[config.mk]
export PLATFORM = asap7
export DESIGN_NAME = hr_bridge_fifo
export DESIGN_NICKNAME = d
export VERILOG_FILES = /design/src/rtl/hr_bridge_fifo.sv
export SDC_FILE = /design/constraint.sdc
export NUM_CORES = 1
export LEC_CHECK = 0
export ABC_AREA = 0
export BUFFER_PORTS_ARGS = -buffer_cell BUFx2_ASAP7_75t_R
export CORE_MARGIN = 1
export CORE_UTILIZATION = 60
export CORNER = BC
export CTS_BUF_LIST = BUFx2_ASAP7_75t_R
export DETAILED_ROUTE_END_ITERATION = 8
export GPL_TIMING_DRIVEN = 1
export PLACE_DENSITY = 0.83
export SYNTH_ARGS = -nofsm -noshare
export SYNTH_HDL_FRONTEND = slang
export SYNTH_SLANG_ARGS = --single-unit
[constraint.sdc]
# times in ps, capacitances in fF
create_clock -name clk -period 239 [get_ports clk]
set_clock_uncertainty 10 [all_clocks]
set_input_delay 23.9 -clock clk [delete_from_list [all_inputs] [get_ports clk]]
set_output_delay 23.9 -clock clk [all_outputs]
set_load 0.5 [all_outputs]
[src/rtl/hr_bridge_fifo.sv]
// Transfer buffer behind one hierarchical-ring bridge FIFO port: stores pushed flits,
// presents the head flit, drives a registered bfull with skid slack and sticky error flags.
module hr_bridge_fifo #(
  parameter int WIDTH = 144,
  parameter int DEPTH = 4,
  parameter int AW    = 2,
  parameter int SKID  = 1
) (
  input  logic             clk,
  input  logic             rst,
  input  logic             enQ_i,
  input  logic [WIDTH-1:0] data_i,
  input  logic             deQ_i,
  output logic [WIDTH-1:0] data_o,
  output logic             bfull_o,
  output logic             empty_o,
  output logic [AW:0]      count_o,
  output logic             ovf_o,
  output logic             udf_o
);

  localparam logic [AW:0]   DEPTH_L   = (AW+1)'(DEPTH);
  localparam logic [AW:0]   SKID_L    = (AW+1)'(SKID);
  localparam logic [AW:0]   CNT_ONE_L = (AW+1)'(1);
  localparam logic [AW-1:0] PTR_ONE_L = AW'(1);

  logic [WIDTH-1:0] mem_r [DEPTH];
  logic [AW-1:0]    wp_r;
  logic [AW-1:0]    rp_r;
  logic [AW:0]      cnt_r;
  logic             bfull_r;
  logic             ovf_r;
  logic             udf_r;

  logic             pop_s;
  logic             psh_s;
  logic [AW:0]      cnt_nxt_s;

  // Accept/reject decisions and next occupancy; a pop on an empty queue never
  // falls through to a same-cycle push.
  always_comb begin
    pop_s = deQ_i & (cnt_r != {(AW+1){1'b0}});
    psh_s = enQ_i & ((cnt_r < DEPTH_L) | pop_s);
    case ({psh_s, pop_s})
      2'b10:   cnt_nxt_s = cnt_r + CNT_ONE_L;
      2'b01:   cnt_nxt_s = cnt_r - CNT_ONE_L;
      default: cnt_nxt_s = cnt_r;
    endcase
  end

  // Flit storage; contents are deliberately left unreset.
  always_ff @(posedge clk) begin
    if (psh_s) begin
      mem_r[wp_r] <= data_i;
    end
  end

  // Pointers, occupancy, registered bfull and sticky protocol-error flags.
  always_ff @(posedge clk or negedge rst) begin
    if (!rst) begin
      wp_r    <= {AW{1'b0}};
      rp_r    <= {AW{1'b0}};
      cnt_r   <= {(AW+1){1'b0}};
      bfull_r <= 1'b0;
      ovf_r   <= 1'b0;
      udf_r   <= 1'b0;
    end else begin
      if (psh_s) begin
        wp_r <= wp_r + PTR_ONE_L;
      end
      if (pop_s) begin
        rp_r <= rp_r + PTR_ONE_L;
      end
      cnt_r   <= cnt_nxt_s;
      // cnt_nxt_s never exceeds DEPTH, so the subtraction cannot wrap.
      bfull_r <= ((DEPTH_L - cnt_nxt_s) <= SKID_L);
      if (enQ_i && !psh_s) begin
        ovf_r <= 1'b1;
      end
      if (deQ_i && !pop_s) begin
        udf_r <= 1'b1;
      end
    end
  end

  // Head flit from registered state only; an all-zero flit marks "nothing valid".
  always_comb begin
    if (cnt_r != {(AW+1){1'b0}}) begin
      data_o = mem_r[rp_r];
    end else begin
      data_o = {WIDTH{1'b0}};
    end
  end

  assign bfull_o = bfull_r;
  assign empty_o = (cnt_r == {(AW+1){1'b0}});
  assign count_o = cnt_r;
  assign ovf_o   = ovf_r;
  assign udf_o   = udf_r;

endmodule

==> summary.md <==
| Metric | Value |
|---|---|
| Largest family of logic cells by synthesized area | compound AO/OA/AOI/OAI gates |
| Storage cell area | 171.8 um^2 |
| Area Overhead vs Synth | 28.88% |
| Root Driver | BUFx2 |
| Crit. Startpoint | rp_r[0] |
| Synthesis-stage register bit count | 586 |
| Multi-input gate area | 180.2 um^2 |
| Fin crit period | 316.7 ps |
| Row Count | 93 |
| Via count | 33560 |
| Vias/cell | 7.328 |
| Largest net degree at the start of global routing | 61 |
| Outcome | finished with violations |
| Failing checks | setup timing |
| Worst Setup End Kind | primary output |
| Fmax | 3157 MHz |
| Crit path max fanout | 36 |
| Sw Pwr | 7009 uW |
| Final worst path period share | 1.325 |
| Final worst slack | -77.74 ps |
| M3 track demand over resource | 0.3261 |
| DIE HEIGHT | 27.43 um |
| Mapped Cells | 3042 |
| Leak Pwr | 0.3083 uW |
| Num CTS Buffers | 97 |
| TritonCTS clock tree | built |
| Depth of the CTS H-tree | 3 |
| Remaining DRCs | 0 |
| Diode count | 0 |
| Routed Antenna Nets | 0 |
| Pre-CTS WS | 16.46 ps |
| WP data arrival | 283 ps |
| Distinct cells, synth | 30 |
| Flop-to-flop setup slack | -11 ps |
| Worst hold path class | in2reg |
| XOR/XNOR Fraction of Synth Area | 0.001240 |
| Vias in the first global route | 30010 |
| Initial DRT Pass Iterations | 4 |
| Pint | 14180 uW |
| Startpoint Class | flip-flop |
| Starting density of the core | 0.6086 |
| Routability cong. | 0.5666 |
| Yosys warning count | 1 |
| Die W | 27.43 um |
| Min-delay src | deQ_i |
| I/O pin total | 299 |
| Layout fillers | 2235 |
| Post-synthesis simple-gate area fraction | 0.2016 |
| Peak supply drop | 0.01201 V |
| Comb power frac | 0.492 |
| First-pass GRT wire length | 14940 um |
| Max-slew violation count | 0 |
| Gr busiest metal | M3 |
| Mean post-synth cell area | 0.1275 um^2 |
| Finished Layout Cells | 4580 |
| Cell Area, Synth | 387.9 um^2 |
| Port Buffer Count | 298 |
| Clock-pin slew on the worst setup and hold paths | 26 ps |
| Register area share after synthesis | 0.4428 |
| Post-DP HPWL | 5076 um |
| PD cells | 42400 mW/mm^2 |
| Fin util | 0.7844 |
| Clk pwr share | 0.103 |
| Adder-Cell Fraction of Synth Area | 0 |
| Nets@finish | 4435 |
| Clock latency on the worst-skew pair | 87 ps |
| Worst slew pin tran | 131.0 ps |
| Final WL | 11040 um |
| Core area | 637.3 um^2 |
| Share of layout cells above drive strength 1 | 0.5003 |
| Fin. Hold Viols | 0 |
| Post-Place Cells | 3428 |
| CP Class | reg2out |
| Total grt overflow | 0 |
| RSZ-0062 raised after global routing | true |
| DR WL/cell | 2.411 um |
| Clk buf depth | 3 |
| GR Layer Usage M2 | 0.3167 |
| Max-cap viol count | 0 |
| Final Power | 21190 uW |
| Iter 0 DRT Violations | 969 |
| Part of the power in registers | 0.404 |
| Worst rel slew slack | 0.5908 |
| Gr usage total | 0.1489 |
| Die area | 752.1 um^2 |
| Setup-failing EPs final | 194 |
| Clk sinks | 586 |
| Worst r2r src | count_o[2] |
| M4 GRT Util | 0.03793 |
| Compound-gate portion of the synthesized area | 0.2587 |
| Sw Ratio | 0.3307 |
| Required @ worst endpoint | 205 ps |
==> flip-flops by register name, summed over array words and instances (netlist names) <==
name and count:
wp_r 2, bfull_o 1, udf_o 1, mem_r 576, count_o 3, ovf_o 1, rp_r 2
==> through the flow <==
step	area, um^2	setup TNS [ps]	hold slack [ps]
2_1_floorplan	388.3	0	-3.004
3_3_place_gp	406.0	0	18.33
3_5_place_dp	406.0	0	18.26
4_1_cts	474.0	-9268	-60.99
5_1_grt	499.9	-12072	-0.07999
6_report	499.9	-9538	9.317
==> path summary, 6_finish.rpt <==
| kind | to | depth (start not counted) |
|---|---|---|
| max in group asynchronous | wp_r[1] | 9 |
| min | udf_o | 7 |
| max reg2reg | mem_r[1][100] | 8 |
| min reg2reg | ovf_o | 1 |
| min in group asynchronous | udf_o | 9 |
| max | data_o[10] | 6 |
==> power groups by stage <==
stage | clock, uW | combinational (uW) | sequential [uW]
finish | 2190 | 10400 | 8570
global route | 2280 | 10800 | 8640
CTS | 2120 | 9570 | 8460
detailed placement | 0 | 8930 | 8610
global placement | 0 | 8810 | 8570
floorplan | 0 | 7410 | 8490
==> critical path: stages (launching register included) <==
cell and delay, ps:
DFFASRHQNx1 51, BUFx6f 22, BUFx3 17, BUFx12f 16
OA211x2 35, OA21x2 19, BUFx2 14
==> layout by cell type, fill, tap and decap left out, types with 3 or more instances in the layout <==
cell type / n
BUFx2: 1349
DFFHQNx1: 576
AO21x1: 548
NOR2x1: 432
INVx1: 299
OA211x2: 289
NAND2x1: 280
OA21x2: 148
AND2x2: 144
BUFx3: 69
BUFx6f: 45
BUFx12f: 34
AO21x2: 28
INVx2: 18
NAND2x2: 13
DFFASRHQNx1: 10
TIEHIx1: 10
BUFx16f: 7
BUFx24: 7
AND3x1: 4
OR3x1: 4
BUFx4f: 4
OR2x2: 3
XNOR2x2: 3
BUFx10: 3
==> kinds of logic after synthesis <==
logic type             Yosys count
XOR/XNOR                         3
AO/OA/AOI/OAI                 1018
buffers and inverters          543
flip-flops                     586
AND/OR/NAND/NOR                891
other                            1
==> cell type report <==
cell class                      count  share of cell area
Clock buffer                      141             0.02056
Clock inverter                     18            0.002188
Inverter                          302             0.02657
Multi-Input combinational cell   1912              0.3604
Sequential cell                   586              0.3436
Tap cell                          233             0.01359
Tie cell                           10           0.0008750
Timing Repair Buffer             1378              0.2322
==> Yosys cell counts, drive strengths merged <==
library cell | number | area (um^2)
NOR3 | 1 | 0.1604
INV | 302 | 13.22
OR3 | 5 | 0.4374
OR2 | 3 | 0.2624
OAI21 | 2 | 0.2333
AO22 | 1 | 0.1312
OA21 | 148 | 15.10
NOR2 | 432 | 37.79
OA211 | 289 | 33.71
BUF | 241 | 23.84
OA31 | 1 | 0.2187
OAI22 | 1 | 0.1458
OR4 | 1 | 0.1021
TIEHI | 1 | 0.04374
AND3 | 6 | 0.5249
XNOR2 | 3 | 0.4811
AND2 | 147 | 12.86
DFFHQN | 576 | 168.0
NAND2 | 293 | 25.69
AO21 | 576 | 50.80
AND4 | 2 | 0.2041
NAND3 | 1 | 0.1604
DFFASRHQN | 10 | 3.791
==> metal layers <==
layer / routed length (um) / share of wire
M4: 1510 / 0.14
M6: 2 / 0.00018
M7: 0 / 0
M3: 5846 / 0.53
M2: 3251 / 0.29
M5: 433 / 0.039
==> repair_timing <==
action / in CTS / in global routing
hold buffers: 723 / 210
setup endpoints to repair: 145 / 177
resized for setup: 51 / 110
pin swaps: 32 / 45
setup buffers: 8 / 24
gates cloned: 6 / 23
endpoints found under the hold margin: 596 / 159
Power figures use the tool's default switching activity.
